===== config.mk =====
export PLATFORM = asap7
export DESIGN_NAME = dmem_arbiter
export DESIGN_NICKNAME = d
export VERILOG_FILES = /design/src/rtl/dmem_pkg.sv /design/src/rtl/rr_picker.sv /design/src/rtl/dmem_arbiter.sv
export SDC_FILE = /design/constraint.sdc
export NUM_CORES = 1
export LEC_CHECK = 0
export BUFFER_PORTS_ARGS = -buffer_cell BUFx3_ASAP7_75t_R
export CAP_MARGIN = 20
export CORE_UTILIZATION = 40
export CORNER = BC
export CTS_CLUSTER_SIZE = 25
export DETAILED_ROUTE_END_ITERATION = 7
export PLACE_DENSITY = 0.65
export SKIP_LAST_GASP = 1
export SLEW_MARGIN = 40
export SYNTH_ARGS = -nofsm -noshare
export SYNTH_HDL_FRONTEND = slang
export SYNTH_SLANG_ARGS = --single-unit

===== constraint.sdc =====
# times in ps, capacitances in fF
create_clock -name clk -period 230 [get_ports clk]
set_clock_uncertainty 5 [all_clocks]
set_input_delay 11.5 -clock clk [delete_from_list [all_inputs] [get_ports clk]]
set_output_delay 11.5 -clock clk [all_outputs]
set_load 2 [all_outputs]

===== src/rtl/dmem_pkg.sv =====
// Shared definitions for the data-memory arbiter.
// Holds the funct3 size codes, the arbiter state encoding, the default
// memory depth and the latched request payload type.
package dmem_pkg;

  localparam int unsigned DATA_W        = 32;
  localparam int unsigned MASK_BITS     = 3;
  localparam int unsigned MEM_WORDS_DEF = 1024;

  localparam logic [MASK_BITS-1:0] MASK_B  = 3'b000;
  localparam logic [MASK_BITS-1:0] MASK_H  = 3'b001;
  localparam logic [MASK_BITS-1:0] MASK_W  = 3'b010;
  localparam logic [MASK_BITS-1:0] MASK_BU = 3'b100;
  localparam logic [MASK_BITS-1:0] MASK_HU = 3'b101;

  typedef enum logic [1:0] {
    IDLE,
    ACCESS,
    RESP
  } arb_state_t;

  // One requester's payload as latched at grant time.
  typedef struct packed {
    logic                 wr;
    logic [DATA_W-1:0]    addr;
    logic [DATA_W-1:0]    wdata;
    logic [MASK_BITS-1:0] mask;
  } mem_req_t;

endpackage


===== src/rtl/rr_picker.sv =====
// Combinational round-robin selector.
// Ports:
//   req     - per-port request vector
//   rr_ptr  - highest-priority port index for this pick
//   valid_c - any request present
//   gnt_c   - first requesting port scanning upward from rr_ptr (mod NUM_PORTS)
module rr_picker #(
  parameter int unsigned NUM_PORTS = 2,
  parameter int unsigned IDX_W     = 1
) (
  input  logic [NUM_PORTS-1:0] req,
  input  logic [IDX_W-1:0]     rr_ptr,
  output logic                 valid_c,
  output logic [IDX_W-1:0]     gnt_c
);

  // Scan from the farthest candidate back to rr_ptr so the nearest one wins.
  always_comb begin
    logic [IDX_W-1:0] cand;
    valid_c = 1'b0;
    gnt_c   = '0;
    cand    = '0;
    for (int k = int'(NUM_PORTS) - 1; k >= 0; k--) begin
      cand = IDX_W'((int'(rr_ptr) + k) % int'(NUM_PORTS));
      if (req[cand]) begin
        valid_c = 1'b1;
        gnt_c   = cand;
      end
    end
  end

endmodule


===== src/rtl/dmem_arbiter.sv =====
// Round-robin arbiter sharing one data memory among NUM_PORTS requesters.
// Each access: latch request (IDLE), drive memory one cycle (ACCESS),
// hold a one-cycle registered ack/err/rsp_rdata (RESP).
// Ports:
//   clk, reset (async, active-low)
//   req/req_wr/req_addr/req_wdata/req_mask - per-port request and payload
//   ack/err/rsp_rdata                      - registered response to granted port
//   mem_addr/mem_wdata/mem_mask/mem_wr_en/mem_rd_en/mem_rdata - memory side
module dmem_arbiter
  import dmem_pkg::*;
#(
  parameter int unsigned NUM_PORTS = 2,
  parameter int unsigned MEM_WORDS = MEM_WORDS_DEF
) (
  input  logic                           clk,
  input  logic                           reset,
  input  logic [NUM_PORTS-1:0]           req,
  input  logic [NUM_PORTS-1:0]           req_wr,
  input  logic [NUM_PORTS*DATA_W-1:0]    req_addr,
  input  logic [NUM_PORTS*DATA_W-1:0]    req_wdata,
  input  logic [NUM_PORTS*MASK_BITS-1:0] req_mask,
  output logic [NUM_PORTS-1:0]           ack,
  output logic [NUM_PORTS-1:0]           err,
  output logic [DATA_W-1:0]              rsp_rdata,
  output logic [DATA_W-1:0]              mem_addr,
  output logic [DATA_W-1:0]              mem_wdata,
  output logic [MASK_BITS-1:0]           mem_mask,
  output logic                           mem_wr_en,
  output logic                           mem_rd_en,
  input  logic [DATA_W-1:0]              mem_rdata
);

  localparam int unsigned IDX_W = (NUM_PORTS > 1) ? $clog2(NUM_PORTS) : 1;

  arb_state_t       state;
  arb_state_t       state_nxt;
  logic [IDX_W-1:0] rr_ptr;
  logic [IDX_W-1:0] gnt;
  mem_req_t         lat;
  logic             oor;

  logic             pick_valid_c;
  logic [IDX_W-1:0] pick_gnt_c;
  mem_req_t         port_req_c [NUM_PORTS];
  mem_req_t         cand_c;
  logic             cand_oor_c;

  rr_picker #(
    .NUM_PORTS (NUM_PORTS),
    .IDX_W     (IDX_W)
  ) u_rr_picker (
    .req     (req),
    .rr_ptr  (rr_ptr),
    .valid_c (pick_valid_c),
    .gnt_c   (pick_gnt_c)
  );

  // Unpack flat per-port buses into payload records.
  always_comb begin
    port_req_c = '{default: '0};
    for (int i = 0; i < int'(NUM_PORTS); i++) begin
      port_req_c[i].wr    = req_wr[i];
      port_req_c[i].addr  = req_addr[DATA_W*i +: DATA_W];
      port_req_c[i].wdata = req_wdata[DATA_W*i +: DATA_W];
      port_req_c[i].mask  = req_mask[MASK_BITS*i +: MASK_BITS];
    end
  end

  // Candidate payload and its word-address range check.
  always_comb begin
    cand_c     = port_req_c[pick_gnt_c];
    cand_oor_c = ({2'b00, cand_c.addr[DATA_W-1:2]} >= DATA_W'(MEM_WORDS));
  end

  // State register.
  always_ff @(posedge clk or negedge reset) begin
    if (!reset) begin
      state <= IDLE;
    end else begin
      state <= state_nxt;
    end
  end

  // Next state and memory-side decode; memory is only driven in ACCESS.
  always_comb begin
    state_nxt = state;
    mem_addr  = '0;
    mem_wdata = '0;
    mem_mask  = '0;
    mem_wr_en = 1'b0;
    mem_rd_en = 1'b0;
    case (state)
      IDLE: begin
        if (pick_valid_c) begin
          state_nxt = ACCESS;
        end
      end
      ACCESS: begin
        state_nxt = RESP;
        mem_addr  = lat.addr;
        mem_wdata = lat.wdata;
        mem_mask  = lat.mask;
        mem_wr_en = lat.wr & ~oor;
        mem_rd_en = ~lat.wr & ~oor;
      end
      RESP: begin
        state_nxt = IDLE;
      end
      default: begin
        state_nxt = IDLE;
      end
    endcase
  end

  // Request latch, response registers and round-robin pointer.
  always_ff @(posedge clk or negedge reset) begin
    if (!reset) begin
      rr_ptr    <= '0;
      gnt       <= '0;
      lat       <= '0;
      oor       <= 1'b0;
      ack       <= '0;
      err       <= '0;
      rsp_rdata <= '0;
    end else begin
      case (state)
        IDLE: begin
          if (pick_valid_c) begin
            gnt <= pick_gnt_c;
            lat <= cand_c;
            oor <= cand_oor_c;
          end
        end
        ACCESS: begin
          ack       <= NUM_PORTS'(1) << gnt;
          err       <= oor ? (NUM_PORTS'(1) << gnt) : '0;
          rsp_rdata <= (!lat.wr && !oor) ? mem_rdata : '0;
        end
        RESP: begin
          ack       <= '0;
          err       <= '0;
          rsp_rdata <= '0;
          rr_ptr    <= (gnt == IDX_W'(NUM_PORTS - 1)) ? '0 : gnt + IDX_W'(1);
        end
        default: begin
        end
      endcase
    end
  end

endmodule


Word level (Yosys, flattened, before mapping)

Cells that the tools add are included.

Output and inout port bits: 105
Flip-flop bits (word level): 109
Logic and storage cells: 56

Equality and inequality tests: 3
Shifts and indexed selects: 1
Reductions and logical operators: 6
$add $sub $neg: 2
Muxes and demuxes: 24
Order comparisons: 4
Bitwise gates (word level): 5

Operator list:

| operator             | number |
|---|---|
| $mux 68              | 3 |
| $mux 32              | 3 |
| $pmux 32 s2          | 1 |
| $ge 30x11->1 const B | 1 |
| $pmux 2 s2           | 3 |
| $mux 1               | 11 |
| $lt 1x2->1 const B   | 2 |
| $mux 2               | 2 |
| $mux 3               | 1 |
| $add 1x1->1 const B  | 2 |
| $and 1x1->1          | 2 |
| $eq 2x1->1 const B   | 1 |
| $eq 2x2->1 const B   | 1 |
| $ge 2x2->1 const B   | 1 |
| $logic_not 1->1      | 2 |
| $logic_not 2->1      | 1 |
| $ne 2x2->1 const B   | 1 |
| $not 1->1            | 2 |
| $not 1->2            | 1 |
| $reduce_and 2->1     | 1 |
| $reduce_bool 2->1    | 1 |
| $shl 1x1->2 const A  | 1 |
| $logic_and 1x1->1    | 1 |

Logic depth before layout (Yosys ltp)

Gate-level depths: netlist of the first run.

Word-level depth: 10
Depth in mapped cells: 8
Depth with buffers taken out: 5

Cells and area by module

A second synthesis of the first run with hierarchy kept.

Cells, all modules: 617
Area total of the unflattened synthesis: 86.766 um2

By module, submodules not included:

| module       | seq. area each (um2) | cells an instance | times used | area each (um2) |
|---|---|---|---|---|
| dmem_arbiter | 41.320               | 614               | 1          | 86.518 |
| rr_picker    | 0.000                | 3                 | 1          | 0.248 |

Worst setup path after synthesis of the first run

OpenSTA, ideal clock, no wires.

Path kind: reg2reg
Start point: reg state[0]
End point: reg lat[11] (netlist name)
Library setup time: 15.2 ps
Data required time: 209.8 ps
Buffers on the path: 2
Data arrival time: 157.8 ps
Period minus slack after synthesis: 178.0 ps
Setup slack: 52.0 ps
Cell stages (with the launch flop): 8
Cells stage by stage: DFFASRHQNx1 -> BUFx6f -> AND2x2 -> OAI21x1 -> INVx2 -> BUFx2 -> OA211x2 -> AOI21x1

Longest elaborated chain between the ends: 2

RTL lines:

| element                           | RTL line            | RTL |
|---|---|---|
| start: declaration                | dmem_arbiter.sv:35  | `arb_state_t state;` |
| start signal: assignment          | dmem_arbiter.sv:80  | `state <= state_nxt;` |
| $logic_not 2->1                   | dmem_arbiter.sv:126 | `case (state)` |
| $reduce_and 2->1 (no source line) | n/a                 |  |
| end signal: assignment            | dmem_arbiter.sv:130 | `lat <= cand_c;` |
| end: declaration                  | dmem_arbiter.sv:39  | `mem_req_t lat;` |

No other way between the ends.
A chain may end at the register's enable or synchronous reset.

Worst setup path in the final report of the first run

Start point: reg state[0]
End point: reg lat[43] (netlist name)

The elaborated chain is that of the path after synthesis.

==> results.txt, run 1 <==
DP Wirelength - 1727 um
fin cells - 1512
syn avg cell area - 0.1400 um2
WS Path Type - flop to flop
Worst EP arrival - 275 ps
routed len/inst - 1.921 um
peak supply drop - 10.44 mV
Async SR Flop Fraction - 100.0%
DRT Wirelength - 2905 um
Worst Path Buf+Inv - 5
DIE AREA - 279.5 um2
Setup TNS - -48.45 ps
clk sinks - 109
Die Height - 16.72 um
first-pass GRT wire length - 3961 um
Rel. slew slack - 52.16%
leading area contributor after synthesis - DFFASRHQNx1
RSZ-0062 raised after global routing - yes
gp weighted congestion - 0.5545
CTS Buf Count - 9
Hold Crit Class - input port to flop
Slew Viols, Final - 0
CTS Buffer Depth - 2
CP peak stage delay - 53 ps
gr usage total - 10.92%
Starting Density - 40.47%
row count - 54
outcome - complete, but fails checks
CP Launch Type - flop
core area - 214.2 um2
Setup crit end - lat[43]
Min Hold Slack - 1.316 ps
Crit path max-delay family - buffers and inverters
total grt overflow - 0
CP Max Fanout - 34
Vias - 9425
Synth cell types - 31
Root Buffer - BUFx4
placed insts - 1077
post-synthesis cell area - 86.66 um2
number of cells produced by synthesis - 619
max_cap viols - 0
Final Hold Vio Count - 0
Layout area overhead - 74.29%
final setup vio count - 6
failing checks - negative setup slack
CTS tree - done
Synthesis Warnings - 1
DRC Markers - 0
Crit. Startpoint - state[0]
n_diodes - 0
fraction of the yosys area taken by sequential cells - 47.68%
top-area cell type share of the netlist area - 47.68%
Port Buffers - 276
hold path depth - 6
share of cells above drive strength 1 - 58.40%
clk slew on worst S/H paths - 29 ps
number of H-tree levels - 3
Total Nets Final - 1571
worst path required time - 262 ps
Worst setup EP type - flop
end of the worst register-to-register path - lat[43]
cell mode on critical path - BUFx3
most frequent cell after synthesis - DFFASRHQNx1
FF-to-FF path depth - 9
Worst-Margin Slew - 153.1 ps
worst skew pair latency - 52 ps
vias per inst - 6.233
vias in the first global route - 7805
Critical R2R Launch - state[0]
Yosys reg bits - 109
highest clock rate - 4125 MHz
PnR worst setup slack - -12.43 ps
Post-DRT Antenna Nets - 0
CP cell instances - BUFx3 > AND2x2 > OAI21x1 > BUFx3 > INVx3 > BUFx12f > OA211x2 > AOI21x1 > BUFx2
synth cell count leaders - DFFASRHQNx1, INVx1, NAND2x1
Die Wd - 16.72 um
Synth area leaders - DFFASRHQNx1, AOI21x1, OA211x2, NAND2x1, NOR2x1
min Tclk post-route - 242.4 ps
top_reg_cell synth - DFFASRHQNx1
largest net degree at the start of global routing - 98
iteration-0 DRC count of the detailed router - 126
DR pass1 iterations - 6
leakage - 0.08340 uW
Worst path depth - 9
Tot Pwr - 3971 uW
io pins - 277
Pwr Density - 26290 mW/mm2
R2R setup slack - -12 ps
worst-path cell with the longest stage delay - DFFASRHQNx1
final worst-path cycle share - 105.4%
-- sequential cells by signal (all words and copies together) (netlist names) --
signal and flops:
gnt 1, rr_ptr 1, rsp_rdata 32, err 2
oor 1, lat 68, state 2, ack 2
-- layout by cell type (no fill, tap or decap), types with 2 or more instances in the layout --
| cell type | count |
|---|---|
| CKINVDCx6p67 | 2 |
| AO221x1 | 2 |
| BUFx4 | 10 |
| BUFx6f | 6 |
| BUFx3 | 294 |
| OR3x1 | 5 |
| NAND2x1 | 70 |
| AND2x2 | 3 |
| OA21x2 | 20 |
| INVx5 | 2 |
| AOI21x1 | 59 |
| OAI21x1 | 4 |
| AND3x1 | 11 |
| TIEHIx1 | 109 |
| INVx4 | 2 |
| BUFx12f | 2 |
| OR5x1 | 5 |
| OR4x1 | 3 |
| NOR2x2 | 3 |
| DFFASRHQNx1 | 109 |
| AO21x1 | 11 |
| BUFx2 | 402 |
| OA211x2 | 58 |
| BUFx16f | 3 |
| NOR2x1 | 62 |
| OR2x2 | 2 |
| INVx1 | 100 |
| INVx3 | 4 |
| AO32x1 | 33 |
-- metal layers --
metal	routed length, um	global-route usage (%)	up-vias
M1	-	-	3513
M7	0	0	-
M5	114	3.688	2
M6	0	0	0
M2	963	23.68	5006
M4	414	6.408	150
M3	1412	20.28	754
-- final cells by class --
cell class                      count  area (um2)
Clock inverter                      7       1.371
Inverter                          104       4.695
Multi-Input combinational cell    356       36.70
Clock buffer                        9      0.9185
Tie cell                          109       4.768
Timing Repair Buffer              710       58.13
Fill cell                        1077       63.10
Sequential cell                   109       41.32
Tap cell                          108       3.149
-- worst reg2reg max path, stage delays in order, from the launching register on --
cell and delay (ps):
DFFASRHQNx1 53, BUFx3 20, AND2x2 16, OAI21x1 9, BUFx3 18, INVx3 9, BUFx12f 16, OA211x2 56
AOI21x1 9, BUFx2 17
-- worst min path at each step --
stage,start,endpoint
2_1_floorplan,reset,ack[0]
3_3_place_gp,mem_rdata[22],rsp_rdata[22]
3_5_place_dp,mem_rdata[22],rsp_rdata[22]
4_1_cts,req_wdata[15],lat[18]
5_1_grt,req_wdata[60],lat[31]
6_report,req_wdata[2],lat[5]
-- report_power, final --
part	internal [uW]	switching [uW]	total (uW)
Combinational	1190	1110	2300
Sequential	1020	246	1270
Clock	124	278	403
-- through the flow --
| stage | setup WS, ps | utilization, % | area, um2 |
|---|---|---|---|
| 2_1_floorplan | 52.02 | - | 91.39 |
| 4_1_cts | 0.1711 | 63.18 | 135.3 |
| 3_5_place_dp | 30.05 | 54.43 | 116.6 |
| 5_1_grt | -14.33 | 70.53 | 151.0 |
| 6_report | -12.43 | 70.53 | 151.0 |
| 3_3_place_gp | 29.24 | 54.43 | 116.6 |
-- cells by family (layout without fill, tap and decap cells) --
logic type             Yosys count  in the layout  synth area share, %
DFF                            109            109                47.68
AOI/OAI and AO/OA              189            189                24.80
buffers and inverters          153            830                10.25
other                            1            109              0.05047
and+or+nand+nor                167            167                17.23
-- what timing repair did --
| item | in CTS | in global routing |
|---|---|---|
| pin swaps | 0 | 19 |
| setup buffers | 2 | 9 |
| cloned | 0 | 4 |
| hold buffers | 222 | 189 |
| setup endpoints to repair | 65 | 89 |
| hold endpoints to repair | 145 | 99 |
| gates resized for setup | 1 | 10 |
(Power assumes the default switching activity.)
==> run 2, diff against run 1 <==
GPL_ROUTABILITY_DRIVEN = 0   (was default)
RECOVER_POWER = 25   (was default)
clock period = 280 ps   (was 230 ps; I/O delays follow)
==> run 2 against run 1 <==
Net effect: the flow still finishes with violations (negative setup slack); clock-buffer cell count is the same; sequential share of layout area is 0.89 points higher; final cell count shrank 2.6%; critical path depth down 4; critical path type is now flop to output pin; register-to-register slack improved by 23 ps.
==> results.txt, run 2 (synthesized netlist as in run 1, its figures left out) <==
final core utilization - 68.32%
Psw - 1351 uW
Min Hold Slack - 1.660 ps
Design Area, Final - 146.3 um2
Worst EP arrival - 304 ps
DP Wirelength - 1674 um
n_diodes - 0
iteration-0 DRC count of the detailed router - 166
worst-path cell with the longest stage delay - DFFASRHQNx1
gr usage total - 10.80%
vias per inst - 6.034
Port Buffers - 276
Root Buffer - BUFx4
DR pass1 iterations - 4
DRC Markers - 0
largest net degree at the start of global routing - 98
failing checks - negative setup slack
Comb power frac - 59.6%
Total Nets Final - 1531
Multi-input gate area - 36.42 um2
worst skew pair latency - 53 ps
Worst setup EP type - output pin
io pins - 277
M3 WL post-DR - 1249 um
core area - 214.2 um2
peak supply drop - 10.13 mV
Vias - 8882
Layout area overhead - 68.82%
Biggest register - lat
CP cell instances - BUFx6f > NAND2x2 > BUFx24 > NOR2x1 > BUFx3
Crit path max-delay family - buffers and inverters
Setup TNS - -1582 ps
max reg flops - 68
vias in the first global route - 7805
WHS Endpoint - rsp_rdata[3]
CTS tree - done
Worst-Margin Slew - 277.5 ps
worst path required time - 261 ps
Internal - 2047 uW
leakage - 0.07925 uW
clk sinks - 109
M4 wire len - 409 um
hold path depth - 5
outcome - complete, but fails checks
PnR worst setup slack - -43.08 ps
Die Height - 16.72 um
CTS Buffer Depth - 2
Pwr Density - 23230 mW/mm2
highest clock rate - 3095 MHz
R2R setup slack - 11 ps
Die Wd - 16.72 um
Hold Crit Class - input port to flop
register share of total power - 30.6%
clk slew on worst S/H paths - 28 ps
CP peak stage delay - 52 ps
Starting Density - 40.47%
final setup vio count - 51
Worst Path Buf+Inv - 3
first-pass GRT wire length - 3921 um
fillers - 1124
HP Start - mem_rdata[3]
DIE AREA - 279.5 um2
final worst-path cycle share - 115.4%
total grt overflow - 0
most frequent cells in the layout - BUFx2, BUFx3, DFFASRHQNx1, TIEHIx1, INVx1
Slew Viols, Final - 0
min Tclk post-route - 323.1 ps
Final Hold Vio Count - 0
Post-DRT Antenna Nets - 0
pre-CTS setup slack - 62.34 ps
CP Launch Type - flop
commonest non-fill, non-tap cell in the layout - BUFx2
CP Max Fanout - 97
Critical R2R Launch - state[0]
max_cap viols - 0
share of cells above drive strength 1 - 56.96%
number of H-tree levels - 3
Sequential Area - 41.32 um2
DRT Wirelength - 2652 um
routed len/inst - 1.802 um
placed inst area - 115.9 um2
row count - 54
end of the worst register-to-register path - lat[44]
FF-to-FF path depth - 8
switch share - 39.76%
Rel. slew slack - 13.28%
M2 wire length - 862 um
WS Path Type - flop to output pin
Clock Power Share - 9.8%
CTS Buf Count - 9
Largest regs - lat x68, rsp_rdata x32
## run 2: final cells by class
type                       instances  share of cell area (%)
tie                              109                   3.259
sequential                       109                   28.24
inverter                         104                   3.199
clock inverter                     7                  0.9666
timing repair buffer             670                   36.66
tap                              108                   2.152
clock buffer                       9                  0.6278
multi-input combinational        356                   24.89
## run 2: metal layers
metal,track usage [%],part of all wire (%),vias up
M3,19.61,47,650
M6,0,0,0
M1,-,-,3433
M4,6.827,15,158
M5,3.804,4.9,4
M2,23.36,33,4637
M7,0,0,-
## run 2: timing repair
action	CTS	global route
endpoints found under the setup margin	0	58
resized for setup	0	2
setup buffers	0	2
hold buffers	220	162
hold endpoints to repair	118	58
## run 2: worst max path at each step
stage	startpoint	to	cells after the start
6_report	state[1]	mem_addr[17]	5
5_1_grt	state[1]	mem_addr[17]	5
4_1_cts	state[0]	mem_rd_en	5
3_5_place_dp	state[0]	lat[32]	6
3_3_place_gp	state[0]	lat[32]	6
2_1_floorplan	state[0]	lat[11]	7
## run 2: worst register-to-register path: stages (launching register included)
cell         delay (ps)
DFFASRHQNx1          59
AND2x2               25
OAI21x1               9
INVx2                 7
BUFx6f               16
OA211x2              94
BUFx2                16
AOI21x1               8
BUFx2                17
## run 2: stage by stage
stage	power (uW)	std cells
after floorplan	2130	727
after global placement	2577	1072
after detailed placement	2584	1072
after CTS	3122	1308
after global routing	3515	1472
final	3398	1472
## run 2: power by group through the flow
stage                     clock network [uW]  logic, uW  registers (uW)
after global placement                     0       1520            1060
final                                    332       2020            1040
after floorplan                            0       1100            1030
after CTS                                337       1740            1040
after global routing                     354       2100            1060
after detailed placement                   0       1520            1060
==> run 3, diff against run 2 <==
SETUP_SLACK_MARGIN = 5.0   (was default)
==> run 3 against run 2 <==
Net effect: the run still ends with negative setup slack unresolved; setup slack better by 10 ps; total power up 1.5%; core utilization up 0.35 points; clock power about the same; sequential power about the same; die area unchanged; sequential cell count unchanged; first-iteration DRC count down 8.4%; register-to-register slack about the same; cell area up 0.52%; critical path depth unchanged; critical path type unchanged.
==> results.txt, run 3 (synthesized netlist as in run 1, its figures left out) <==
outcome - complete, but fails checks
failing checks - negative setup slack
Port Buffers - 276
Pwr Density - 23450 mW/mm2
commonest non-fill, non-tap cell in the layout - BUFx2
gr usage total - 10.80%
io pins - 277
Worst EP arrival - 294 ps
routed len/inst - 1.806 um
Psw - 1383 uW
register share of total power - 30.6%
max reg flops - 68
Slew Viols, Final - 0
CTS tree - done
DR pass1 iterations - 4
worst skew pair latency - 53 ps
most frequent cells in the layout - BUFx2, BUFx3, DFFASRHQNx1, TIEHIx1, INVx1
row count - 54
Post-DRT Antenna Nets - 0
Total Nets Final - 1531
final setup vio count - 64
Final Hold Vio Count - 0
worst path required time - 261 ps
CTS Buf Count - 9
switch share - 40.10%
clk slew on worst S/H paths - 28 ps
final core utilization - 68.68%
Die Height - 16.72 um
WS Path Type - flop to output pin
total grt overflow - 0
first-pass GRT wire length - 3921 um
peak supply drop - 10.96 mV
CP Launch Type - flop
DP Wirelength - 1674 um
iteration-0 DRC count of the detailed router - 152
Vias - 8896
Clock Power Share - 9.6%
Internal - 2066 uW
n_diodes - 0
Die Wd - 16.72 um
Worst setup EP type - output pin
number of H-tree levels - 3
Layout area overhead - 69.70%
vias in the first global route - 7805
Starting Density - 40.47%
Largest regs - lat x68, rsp_rdata x32
largest net degree at the start of global routing - 98
clk sinks - 109
leakage - 0.07976 uW
Tot Pwr - 3448 uW
Worst-Margin Slew - 255.7 ps
Rel. slew slack - 20.11%
DIE AREA - 279.5 um2
Comb power frac - 59.8%
Hold Crit Class - input port to flop
DRT Wirelength - 2658 um
vias per inst - 6.043
share of cells above drive strength 1 - 57.92%
core area - 214.2 um2
PnR worst setup slack - -33.04 ps
highest clock rate - 3195 MHz
CP Max Fanout - 97
final worst-path cycle share - 111.8%
Biggest register - lat
Min Hold Slack - 1.292 ps
DRC Markers - 0
CTS Buffer Depth - 2
min Tclk post-route - 313.0 ps
max_cap viols - 0
Root Buffer - BUFx4
run 3: changes by cell type in the layout (fill, tap and decap cells not counted):
cell / delta
NOR2x2: +13
NOR2x1: -13
run 3: final timing paths:
check                             start  cells past startpoint  slack, ps            end
min in group asynchronous         reset                      5          8        lat[18]
setup reg to reg               state[0]                      8         11        lat[44]
hold / removal             mem_rdata[3]                      5          1   rsp_rdata[3]
hold reg to reg                  ack[1]                      2         43         ack[1]
max in group asynchronous         reset                      5        198   rsp_rdata[7]
setup / recovery               state[1]                      5        -33  mem_wdata[10]
run 3: worst max-delay path, stage by stage (launching register included):
cell	delay [ps]
DFFASRHQNx1	51
BUFx6f	22
NAND2x2	16
BUFx24	23
NOR2x1	25
BUFx3	22
run 3: power groups by stage:
stage / combinational [uW] / clock (uW) / sequential (uW)
after floorplan: 1100 / 0 / 1030
after global placement: 1520 / 0 / 1060
after detailed placement: 1520 / 0 / 1060
after CTS: 1740 / 337 / 1040
after global routing: 2150 / 354 / 1070
final: 2060 / 333 / 1060
run 3: metal layers:
metal / routed length, um / up-vias / GRT usage (%)
M7: 0 / - / 0
M6: 0 / 0 / 0
M3: 1251 / 652 / 19.61
M2: 879 / 4663 / 23.36
M4: 397 / 148 / 6.827
M1: - / 3433 / -
M5: 128 / 0 / 3.804
run 3: repair_timing:
action,4_1_cts,5_1_grt
setup endpoints to repair,0,78
hold endpoints to repair,118,58
setup buffers,0,2
hold buffers,220,162
gates resized for setup,0,15
run 3: metrics by stage:
stage / setup WS (ps) / TNS, ps / instances / cell area, um2
detailed placement: 62.34 / 0 / 1072 / 115.9
finish: -33.04 / -1098 / 1472 / 147.1
floorplan: 102.0 / 0 / 727 / 91.39
CTS: 13.70 / 0 / 1308 / 134.3
global route: -39.43 / -1659 / 1472 / 147.1
global placement: 65.24 / 0 / 1072 / 115.9
run 3: layout make-up:
| cell class | count | area, um2 |
|---|---|---|
| tie | 109 | 4.768 |
| multi-input combinational | 356 | 37.18 |
| clock buffer | 9 | 0.9185 |
| inverter | 104 | 4.680 |
| sequential | 109 | 41.32 |
| tap | 108 | 3.149 |
| fill | 1105 | 67.08 |
| clock inverter | 7 | 1.414 |
| timing repair buffer | 670 | 53.64 |
